==> src/rtl/seg_pkg.sv <==
// Shared constants for the seven-segment scanner: off pattern, hex glyph table,
// slot states and a counter-width helper.
package seg_pkg;

   localparam logic [7:0] SEG_OFF = 8'hFF;

   // Active-low gfedcba glyphs, indexed by nibble value
   localparam logic [6:0] HEX_SEG [16] = '{
      7'h40, 7'h79, 7'h24, 7'h30, 7'h19, 7'h12, 7'h02, 7'h78,
      7'h00, 7'h18, 7'h08, 7'h03, 7'h46, 7'h21, 7'h06, 7'h0E
   };

   typedef enum logic {
      SLOT_GUARD,
      SLOT_DRIVE
   } slot_e;

   function automatic int cnt_w(input int div);
      return (div > 1) ? $clog2(div) : 1;
   endfunction

endpackage

==> src/rtl/seg_hex_decode.sv <==
// Combinational hex nibble to active-low gfedcba segment decoder.
module seg_hex_decode
   import seg_pkg::*;
(
   input  logic [3:0] nib,
   output logic [6:0] seg
);

   assign seg = HEX_SEG[nib];

endmodule

==> src/rtl/seg_scan_ctrl.sv <==
// Multiplexed common-anode seven-segment scanner with frame-synchronous commit.
// Optional leading-zero suppression: define SEG_SCAN_LZ_BLANK_EN.
module seg_scan_ctrl
   import seg_pkg::*;
#(
   parameter int NUM_DIGITS  = 4,
   parameter int REFRESH_DIV = 50000,
   parameter int GUARD       = 500
) (
   input  logic                    clk,
   input  logic                    rst,
   input  logic [4*NUM_DIGITS-1:0] value_in,
   input  logic [NUM_DIGITS-1:0]   dp_in,
   input  logic [NUM_DIGITS-1:0]   blank_in,
   input  logic                    load,
   output logic                    pending,
   output logic                    frame_tick,
   output logic [7:0]              seg,
   output logic [NUM_DIGITS-1:0]   an
);

   localparam int CNT_W = cnt_w(REFRESH_DIV);
   localparam int IDX_W = $clog2(NUM_DIGITS);

   localparam logic [CNT_W-1:0] CNT_MAX = CNT_W'(REFRESH_DIV - 1);
   localparam logic [CNT_W-1:0] GUARD_C = CNT_W'(GUARD);
   localparam logic [IDX_W-1:0] IDX_MAX = IDX_W'(NUM_DIGITS - 1);

   typedef struct packed {
      logic [NUM_DIGITS-1:0][3:0] val;
      logic [NUM_DIGITS-1:0]      dp;
      logic [NUM_DIGITS-1:0]      blank;
   } frame_t;

   localparam frame_t FRAME_RST = '{val: '0, dp: '0, blank: '1};

   logic [CNT_W-1:0]      cnt;
   logic [IDX_W-1:0]      idx;
   frame_t                shadow, disp, incoming;
   logic                  live;
   logic                  boundary;
   slot_e                 slot;
   logic [3:0]            nib;
   logic [6:0]            hex;
   logic [NUM_DIGITS-1:0] lz;
   logic [NUM_DIGITS-1:0] blank_eff;
   logic [7:0]            seg_nxt;
   logic [NUM_DIGITS-1:0] an_nxt;

   assign incoming.val   = value_in;
   assign incoming.dp    = dp_in;
   assign incoming.blank = blank_in;

   assign boundary = (cnt == CNT_MAX) && (idx == IDX_MAX);

   // Prescaler and digit index
   always_ff @(posedge clk or posedge rst) begin
      if (rst) begin
         cnt <= '0;
         idx <= '0;
      end else if (cnt == CNT_MAX) begin
         cnt <= '0;
         idx <= (idx == IDX_MAX) ? '0 : idx + 1'b1;
      end else begin
         cnt <= cnt + 1'b1;
      end
   end

   // Shadow capture and frame-boundary commit; a load on the boundary bypasses the shadow
   always_ff @(posedge clk or posedge rst) begin
      if (rst) begin
         shadow     <= FRAME_RST;
         disp       <= FRAME_RST;
         pending    <= 1'b0;
         live       <= 1'b0;
         frame_tick <= 1'b0;
      end else begin
         frame_tick <= boundary;
         if (load && boundary) begin
            shadow  <= incoming;
            disp    <= incoming;
            pending <= 1'b0;
            live    <= 1'b1;
         end else if (load) begin
            shadow  <= incoming;
            pending <= 1'b1;
         end else if (boundary && pending) begin
            disp    <= shadow;
            pending <= 1'b0;
            live    <= 1'b1;
         end
      end
   end

`ifdef SEG_SCAN_LZ_BLANK_EN
   logic zabove;

   always_comb begin
      lz     = '0;
      zabove = 1'b1;
      for (int k = NUM_DIGITS - 1; k >= 1; k--) begin
         zabove = zabove & (disp.val[k] == 4'h0);
         lz[k]  = zabove;
      end
   end
`else
   assign lz = '0;
`endif

   assign blank_eff = disp.blank | lz;
   assign nib       = disp.val[idx];

   seg_hex_decode u_dec (
      .nib (nib),
      .seg (hex)
   );

   // Anodes stay off until the first commit so the cleared display is fully dark
   always_comb begin
      slot    = (cnt < GUARD_C) ? SLOT_GUARD : SLOT_DRIVE;
      an_nxt  = '1;
      seg_nxt = SEG_OFF;
      if (slot == SLOT_DRIVE && live) begin
         an_nxt[idx] = 1'b0;
         if (!blank_eff[idx])
            seg_nxt = {~disp.dp[idx], hex};
      end
   end

   always_ff @(posedge clk or posedge rst) begin
      if (rst) begin
         seg <= SEG_OFF;
         an  <= '1;
      end else begin
         seg <= seg_nxt;
         an  <= an_nxt;
      end
   end

endmodule

==> config.mk <==
export PLATFORM = ihp-sg13g2
export DESIGN_NAME = seg_scan_ctrl
export DESIGN_NICKNAME = d
export VERILOG_FILES = /design/src/rtl/seg_pkg.sv /design/src/rtl/seg_hex_decode.sv /design/src/rtl/seg_scan_ctrl.sv
export SDC_FILE = /design/constraint.sdc
export NUM_CORES = 1
export LEC_CHECK = 0
export ABC_AREA = 1
export CORE_MARGIN = 17
export CORE_UTILIZATION = 28
export DETAILED_ROUTE_END_ITERATION = 8
export DONT_BUFFER_PORTS = 1
export GPL_TIMING_DRIVEN = 0
export PLACE_DENSITY_LB_ADDON = 0.05
export SKIP_CTS_REPAIR_TIMING = 1
export SLEW_MARGIN = 5
export SYNTH_ARGS = -nofsm -noshare
export SYNTH_HDL_FRONTEND = slang
export SYNTH_HIERARCHICAL = 1
export SYNTH_SLANG_ARGS = --single-unit
==> constraint.sdc <==
create_clock -name clk -period 6.1 [get_ports clk]
set_clock_uncertainty 0.15 [all_clocks]
set_input_delay 1.22 -clock clk [delete_from_list [all_inputs] [get_ports clk]]
set_output_delay 1.22 -clock clk [all_outputs]
set_load 0.05 [all_outputs]
==> Word level (Yosys, flattened, before mapping) <==
Memories as Yosys holds them, arrays and structs flattened.
Cells that the tools add are included.
{ "op_classes": {"addsub": 2, "multipliers": 0, "div": 0, "n_lt_le_gt_ge": 4, "eq_ne": 3, "shift": 0, "n_mux": 27, "bitwise_logic": 3, "n_reduce_logical": 9} }
{ "ops": {"columns": ["op", "n"], "rows": [
  ["24-bit 2-to-1 mux", 5],
  ["16-bit by 1-bit adder with 16-bit output, second input constant", 1],
  ["16-bit equality test, second input constant", 1],
  ["16-bit by 9-bit < comparator with 1-bit output, second input constant", 1],
  ["16-bit 2-to-1 mux", 1],
  ["8-bit 2-to-1 mux", 2],
  ["7-bit 2-to-1 mux", 2],
  ["1-bit 2-to-1 mux", 10],
  ["4-bit binary-select mux with 2-bit select", 1],
  ["4-bit 2-to-1 mux", 2],
  ["5-bit greater-or-equal comparator, second input constant", 1],
  ["1-bit logical AND", 5],
  ["4-bit inverter with 5-bit output", 1],
  ["1-bit binary-select mux with 2-bit select", 2],
  ["4-bit inverter", 1],
  ["2-bit nonzero test", 2],
  ["2-bit by 3-bit < comparator with 1-bit output, second input constant", 1],
  ["3-bit nonzero test", 1],
  ["2-bit by 1-bit adder with 2-bit output, second input constant", 1],
  ["1-bit demux with 2-bit select", 1],
  ["2-bit equality test, second input constant", 1],
  ["2-bit by 1-bit greater-or-equal comparator with 1-bit output, second input constant", 1],
  ["2-bit 2-to-1 mux", 1],
  ["2-bit by 1-bit inequality test with 1-bit output, second input constant", 1],
  ["2 further kinds", 2]
]} }
{ "word_totals": {"register_bits": 81, "latchBits": 0, "mem_bits_rw": 0, "romBits": 112, "input_bits": 27, "output_inout_bits": 14, "word_cells": 68, "mem_count": 1} }
{ "mem_list": {"columns": ["name", "words", "width", "read_ports", "rd_clocked_by_memory_dff", "write_ports", "line", "text"], "rows": [
  ["(no name shown)", 16, 7, 1, 0, 0, "seg_hex_decode.sv:9", "assign seg = HEX_SEG[nib];"]
]} }

==> Logic depth before layout (Yosys ltp) <==
Gate-level depths: netlist of the first run.
{ "depth": {"word_depth": 8, "ltp_mapped": 10, "depth_no_buf": 10} }

==> Hierarchy <==
Netlist of the first run, hierarchy kept.
{ "modules_own_cells": {"columns": ["mod", "instances", "cells_per_inst", "area_per_inst_um2", "seq_area_each_um2"], "rows": [
  ["seg_scan_ctrl", 1, 269, 5985.4, 3968.1],
  ["seg_hex_decode", 1, 35, 288.5, 0.0]
]} }

==> Worst setup path after synthesis of the first run <==
No wires, ideal clock.
{ "synth_timing": {"path_type": "input -> register", "start": "input port load", "end": "register disp[10] (netlist name)", "setup_ns": 0.122, "arrival_ns": 1.958, "required_time_ns": 5.828, "slack_ns": 3.871, "cell_stages": 4, "n_path_buf": 2, "path_cell_list": "buf_1 > buf_1 > mux2_1 > mux2_1"} }
{ "synth_via": {"elab_chain_cells": 3, "elab_cells_between_ends": 5, "cone_classes": "eq/ne (1); mux (1); reduce/logical (3)"} }
{ "synth_lines": {"columns": ["element", "line", "text"], "rows": [
  ["start: declaration", "seg_scan_ctrl.sv:15", "input logic load,"],
  ["1-bit logical AND", "seg_scan_ctrl.sv:79", "if (load && boundary) begin"],
  ["2-bit by 1-bit inequality test with 1-bit output (no source line) or 2-bit nonzero test (tied branches)", null, null],
  ["2-bit AND reduction (no source line)", null, null],
  ["end signal: assignment", "seg_scan_ctrl.sv:81", "disp <= incoming;"],
  ["end signal: assignment", "seg_scan_ctrl.sv:88", "disp <= shadow;"],
  ["end: declaration", "seg_scan_ctrl.sv:39", "frame_t shadow, disp, incoming;"]
]} }
Several ways; a longest one is shown, not always the timed one.
A chain may end at the register's enable or synchronous reset.

==> Worst setup path after layout of the first run <==
{ "layout_timing": {"start": "input port load", "end": "register disp[11] (netlist name)"} }
Same word-level chain as after synthesis.

==> results.toml, run 1 <==
[run_status]
status = "complete, but fails checks"
failed_checks = "fanout limit"

[detailed_routing]
via_per_inst = 6.07
wl_um = 10700
drcViolationCount = 0
antenna_left = 0
drt-initial-drc-count = 42
avgRoutedWirePerCell_um = 30.0
num_vias = 2154
firstDrtPassIters = 2

[global_routing]
gr-total-overflow = 0
grt_max_degree = 17
grtUsageTotal = 0.0455
grt_pass1_wl_um = 16600
grt_pass1_vias = 2412
antenna_found_initial = 0

[clock_network]
numClockSinks = 81
cts_buffers = 17
clock_path_buffers = 2
path_clk_slew_ns = 0.03
cts-root-buf = "buf_8"
htreeDepth = 4
cts_tree = "done"
insertion_delay_ns = 0.30

[synthesis]
synthesis.nets = 331
syn_area_per_cell_um2 = 20.6
syn_area_um2 = 6270
synth_seq_cells = 81
synth_warnings = 4
synth_cell_types = 25
ys_seq_area_frac = 0.632
syn_inst = 304

[worst_setup_path]
start_kind = "input pin"
cp_common_cell = "buf_1"
regToRegEndpoint = "disp[12]"
cp_max_fo = 8
crit_type = "input pin to flop"
cpMaxStageDelayCell = "buf_1"
critPathCaptureType = "flop"
cp_slowest_stage_delay_ns = 0.26
cp_num_buf_inv = 4
path_delay_family = "buffers and inverters"
reg2reg_slack_ns = 4.04
reg2reg_depth = 9
crit_chain = "buf_1 > buf_1 > buf_1 > buf_1 > mux2_1 > mux2_1"
crit_arrival_ns = 2.37
required_ns = 6.13
r2r-start = "cnt[0]"

[floorplan]
tap_cells = 0
die_h_um = 184
io_pins = 41
start_util = 0.285
die-area_um2 = 33700
die_x_um = 184
coreArea_um2 = 22000
rows = 39

[sta]
worst_hold_slack_ns = 0.128
max_freq_mhz = 427
setup_viol = 0
finalCritPeriodShare = 0.384
relSlewSlack = 0.858
drv_fanout = 1
slew_violations = 0
hold_violations = 0
tightest_slew_ns = 0.357
finalSetupTns_ns = 0
rsz0062_at_grt = "false"
fin_crit_ns = 2.34

[place]
dpl-instance-area_um2 = 6410
portBuffers = 0
dp_hpwl_um = 8210
routabilityCongestion = 0.462

[layout]
final_cell_mix = "81 x dfrbpq_1, 51 x inv_1, 43 x mux2_1"
finish.instance_area_um2 = 7240
layout_commonest_cell = "dfrbpq_1"
areaGrowthSynthToFinish_pct = 15.4
drive_gt1_frac = 0.0817
fin_util = 0.329
diodes = 0
fin_nets = 369

[hold_path]
hold_class = "flop to flop"
min_path_cells = 1
min_to = "cnt[0]"
hold_start = "cnt[0]"

[power]
p_per_area_nw_per_um2 = 187
power.leakage_nw = 965
peakVddDrop_mv = 2.41

[job]
maxCapViolCount = 0
## how the worst max path moves through the flow
stage,startpoint,endpoint,slack (ns),cells past startpoint
floorplan,rst,an[0],3.12,1
global placement,rst,shadow[22],2.44,1
detailed placement,load,disp[11],3.38,6
CTS,load,disp[11],3.69,6
global route,load,disp[11],3.62,6
finish,load,disp[11],3.76,6
## kinds of logic (layout without fill, tap and decap cells)
logic type	count (synthesis)	in the layout	synth area share
buffers and inverters	45	96	0.0483
AOI/OAI and AO/OA	29	29	0.0445
DFF	81	81	0.632
muxes	43	43	0.124
and+or+nand+nor	97	97	0.130
xor gates and xnor gates	9	9	0.0208
## registers in the layout, summed over array words and instances, names as in the netlist
signal      cells
seg             8
cnt            16
an              4
live            1
shadow         24
pending         1
idx             2
frame_tick      1
disp           24
## power by group
part / switching (mW) / internal, mW
sequential: 0.00463 / 0.735
clock: 0.177 / 0.399
combinational: 0.0196 / 0.0153
## worst reg2reg max path, delay by kind of cell, from the launching register on
family        cells  stage delay (ns)
buf+inv           4             0.67
simple gates      4             0.69
flops             1             0.21
mux               1             0.23
## synth_stat cells, drive strengths merged
library cell,number,area (um2)
nor2b,5,49.0
inv,38,218
nand3,8,72.6
buf,7,85.3
dfrbpq,81,3970
a21oi,13,118
xor2,3,43.5
nand4,4,43.5
nor4,3,43.5
mux2,43,780
xnor2,6,87.1
nand2,31,232
nor3,7,78.0
nand2b,3,32.7
o21ai,7,63.5
a22oi,9,97.6
nor2,36,261
## final cells by class
class / count / area (um2)
Timing Repair Buffer: 19 / 138
Multi-Input combinational cell: 178 / 2000
Clock inverter: 15 / 81.6
Fill cell: 1410 / 14800
Inverter: 38 / 218
Sequential cell: 81 / 3970
Buffer: 7 / 85.3
Clock buffer: 17 / 749
## metal layers
layer	GRT usage	vias up	routed length (um)
Metal5	0	-	0
Metal4	0	0	0
Metal3	0.0827	0	5330
Metal2	0.101	994	5330
Metal1	-	1160	-
## metrics by stage
step	std cells	setup slack (ns)	power (mW)
after floorplan	304	3.12	0.772
after global placement	304	2.44	0.783
after detailed placement	323	3.38	0.781
after CTS	355	3.69	1.37
after global routing	355	3.62	1.39
final	355	3.76	1.35
Power figures use the tool's default switching activity.
==> run 2: changes to the inputs <==
--- a/config.mk
+++ b/config.mk
@@ -5,7 +5,7 @@
 export SDC_FILE = /design/constraint.sdc
 export NUM_CORES = 1
 export LEC_CHECK = 0
-export ABC_AREA = 1
+export ABC_AREA = 0
 export CORE_MARGIN = 17
 export CORE_UTILIZATION = 28
 export DETAILED_ROUTE_END_ITERATION = 8
==> constraint.sdc (replaced) <==
create_clock -name clk -period 2.4 [get_ports clk]
set_clock_uncertainty 0.15 [all_clocks]
set_input_delay 0.48 -clock clk [delete_from_list [all_inputs] [get_ports clk]]
set_output_delay 0.48 -clock clk [all_outputs]
set_load 0.05 [all_outputs]
==> run 2 against run 1 <==
  * The run still ends with fanout limit unresolved
  * Area after synthesis increased by 2.7%
  * Register-to-register slack got worse by 3.5 ns
  * Routed wire length increased by 5.2%
  * Design area is 2.5% higher
  * Via count fell by 3.0%
  * Sequential power rose to 2.5 times the previous value
  * Clock power grew to 2.5 times the previous value
  * Flip-flop and latch count unchanged
  * First-iteration DRC count is 140% higher
  * Largest cell class unchanged
  * Highest routed layer is now Metal4
==> results.toml, run 2 <==
[layout]
fin_nets = 348
reg_top3 = "disp x24, shadow x24, cnt x16"
drive_gt1_frac = 0.0778
areaGrowthSynthToFinish_pct = 15.3
stdcell_count = 334
layout_commonest_cell = "dfrbpq_1"
n_fill_cell = 1414
final_cell_mix = "81 x dfrbpq_1, 50 x mux2_1, 40 x inv_1"
diodes = 0

[power]
p_per_area_nw_per_um2 = 457
switching_power_uw = 501
p_sw_frac = 0.147
clkPwrFrac = 0.434
power.leakage_nw = 975
intPower_mw = 2.89
peakVddDrop_mv = 4.47
p_comb_frac = 0.020
power_frac_seq = 0.546

[sta]
hold_violations = 0
drv_fanout = 1
relSlewSlack = 0.789
finalCritPeriodShare = 0.756
setup_viol = 0
max_freq_mhz = 551
slew_violations = 0
fin_crit_ns = 1.82
worst_hold_slack_ns = 0.141
tightest_slew_ns = 0.529
finalSetupTns_ns = 0
rsz0062_at_grt = "false"

[worst_setup_path]
critPathCaptureType = "flop"
reg2reg_slack_ns = 0.58
regToRegEndpoint = "disp[2]"
required_ns = 2.43
crit_arrival_ns = 1.84
cp_max_fo = 8
r2r-start = "cnt[2]"
crit_type = "flop to flop"
reg2reg_depth = 9
critPathLaunch = "cnt[2]"
start_kind = "flop"

[synthesis]
yosysTopAreaCell = "dfrbpq_1"
ys_seq_area_frac = 0.616
syn_area_um2 = 6440
synthTopCellsByArea = "dfrbpq_1 62%, mux2_1 14%, xnor2_1 3.4%"
ys_top_cells_by_count = "81 x dfrbpq_1, 50 x mux2_1, 25 x inv_1"
synth_top_area_share = 0.616
synth_warnings = 4
synthesis.nets = 308
synth_ff_type = "dfrbpq_1"
syn_inst = 281
yosysMostFrequentCell = "dfrbpq_1"
syn_area_per_cell_um2 = 22.9
synth_cell_types = 30
synth_seq_cells = 81

[clock_network]
htreeDepth = 4
cts_tree = "done"
numClockSinks = 81
clock_path_buffers = 2
cts_buffers = 17
cts-root-buf = "buf_8"
path_clk_slew_ns = 0.03
insertion_delay_ns = 0.30

[detailed_routing]
via_per_inst = 6.25
num_vias = 2089
drt-initial-drc-count = 101
antenna_left = 0
firstDrtPassIters = 4
drcViolationCount = 0
avgRoutedWirePerCell_um = 33.6
wl_um = 11200

[global_routing]
antenna_found_initial = 0
grtUsageTotal = 0.0482
gr-total-overflow = 0
grt_pass1_wl_um = 17500
grt_max_degree = 17
grt_pass1_vias = 2427

[hold_path]
min_path_cells = 1
min_to = "cnt[3]"
hold_start = "cnt[3]"
hold_class = "flop to flop"

[floorplan]
die_x_um = 186
tap_cells = 0
die-area_um2 = 34500
die_h_um = 186
rows = 39
start_util = 0.289
coreArea_um2 = 22300
io_pins = 41

[place]
dp.cells = 302
portBuffers = 0
routabilityCongestion = 0.468
dp_hpwl_um = 8320

[run_status]
failed_checks = "fanout limit"
status = "complete, but fails checks"

[job]
maxCapViolCount = 0
==> run 2: how the worst max path moves through the flow <==
stage / slack (ns) / cells after the start / endpoint
final: 0.58 / 9 / disp[2]
after global routing: 0.41 / 9 / disp[0]
after CTS: 0.55 / 9 / disp[0]
after detailed placement: 0.56 / 8 / disp[22]
after global placement: -0.55 / 1 / seg[4]
after floorplan: 0.16 / 1 / an[0]
==> run 2: area by class of cell <==
class,instances,area [um2],area share
inverters,25,136,0.0183
clock inverters,15,81.6,0.0110
flip-flops and latches,81,3970,0.534
plain buffers,11,143,0.0193
multi-input cells,164,2200,0.296
clock buffers,17,749,0.101
repair buffers,21,152,0.0205
==> run 2: logic make-up after synthesis <==
kind of cell,Yosys count,synth area share
mux,55,0.170
buf+inv,36,0.0434
simple gates,77,0.108
flops,81,0.616
xor+xnor,18,0.0406
compound gates,14,0.0219
==> run 2: worst max-delay path, stage by stage (launching register included) <==
cell and delay [ns]:
dfrbpq_1 0.22, nand4_1 0.14, buf_4 0.11, buf_1 0.14, nor3_1 0.22, nand3_1 0.11
buf_4 0.13, buf_8 0.09, buf_1 0.19, mux2_1 0.18
==> run 2: routing by layer <==
layer	global-route usage	routed length, um	vias up
Metal1	-	-	1131
Metal2	0.104	5310	945
Metal3	0.0894	5820	13
Metal4	0	95	0
Metal5	0	0	-
==> run 2: per-stage QoR <==
stage	power [mW]	cell area (um2)	setup slack, ns	util
3_3_place_gp	1.94	6440	-0.547	0.289
5_1_grt	3.50	7430	0.414	0.333
2_1_floorplan	1.92	6440	0.158	-
3_5_place_dp	1.94	6600	0.556	0.296
6_report	3.40	7430	0.585	0.333
4_1_cts	3.43	7430	0.553	0.333
==> run 2: power groups by stage <==
stage                     logic, mW  clock network (mW)  registers (mW)
after floorplan              0.0473                   0            1.87
after global placement       0.0637                   0            1.88
after detailed placement     0.0704                   0            1.87
after CTS                    0.0716                1.50            1.86
after global routing         0.0782                1.56            1.86
final                        0.0677                1.47            1.86
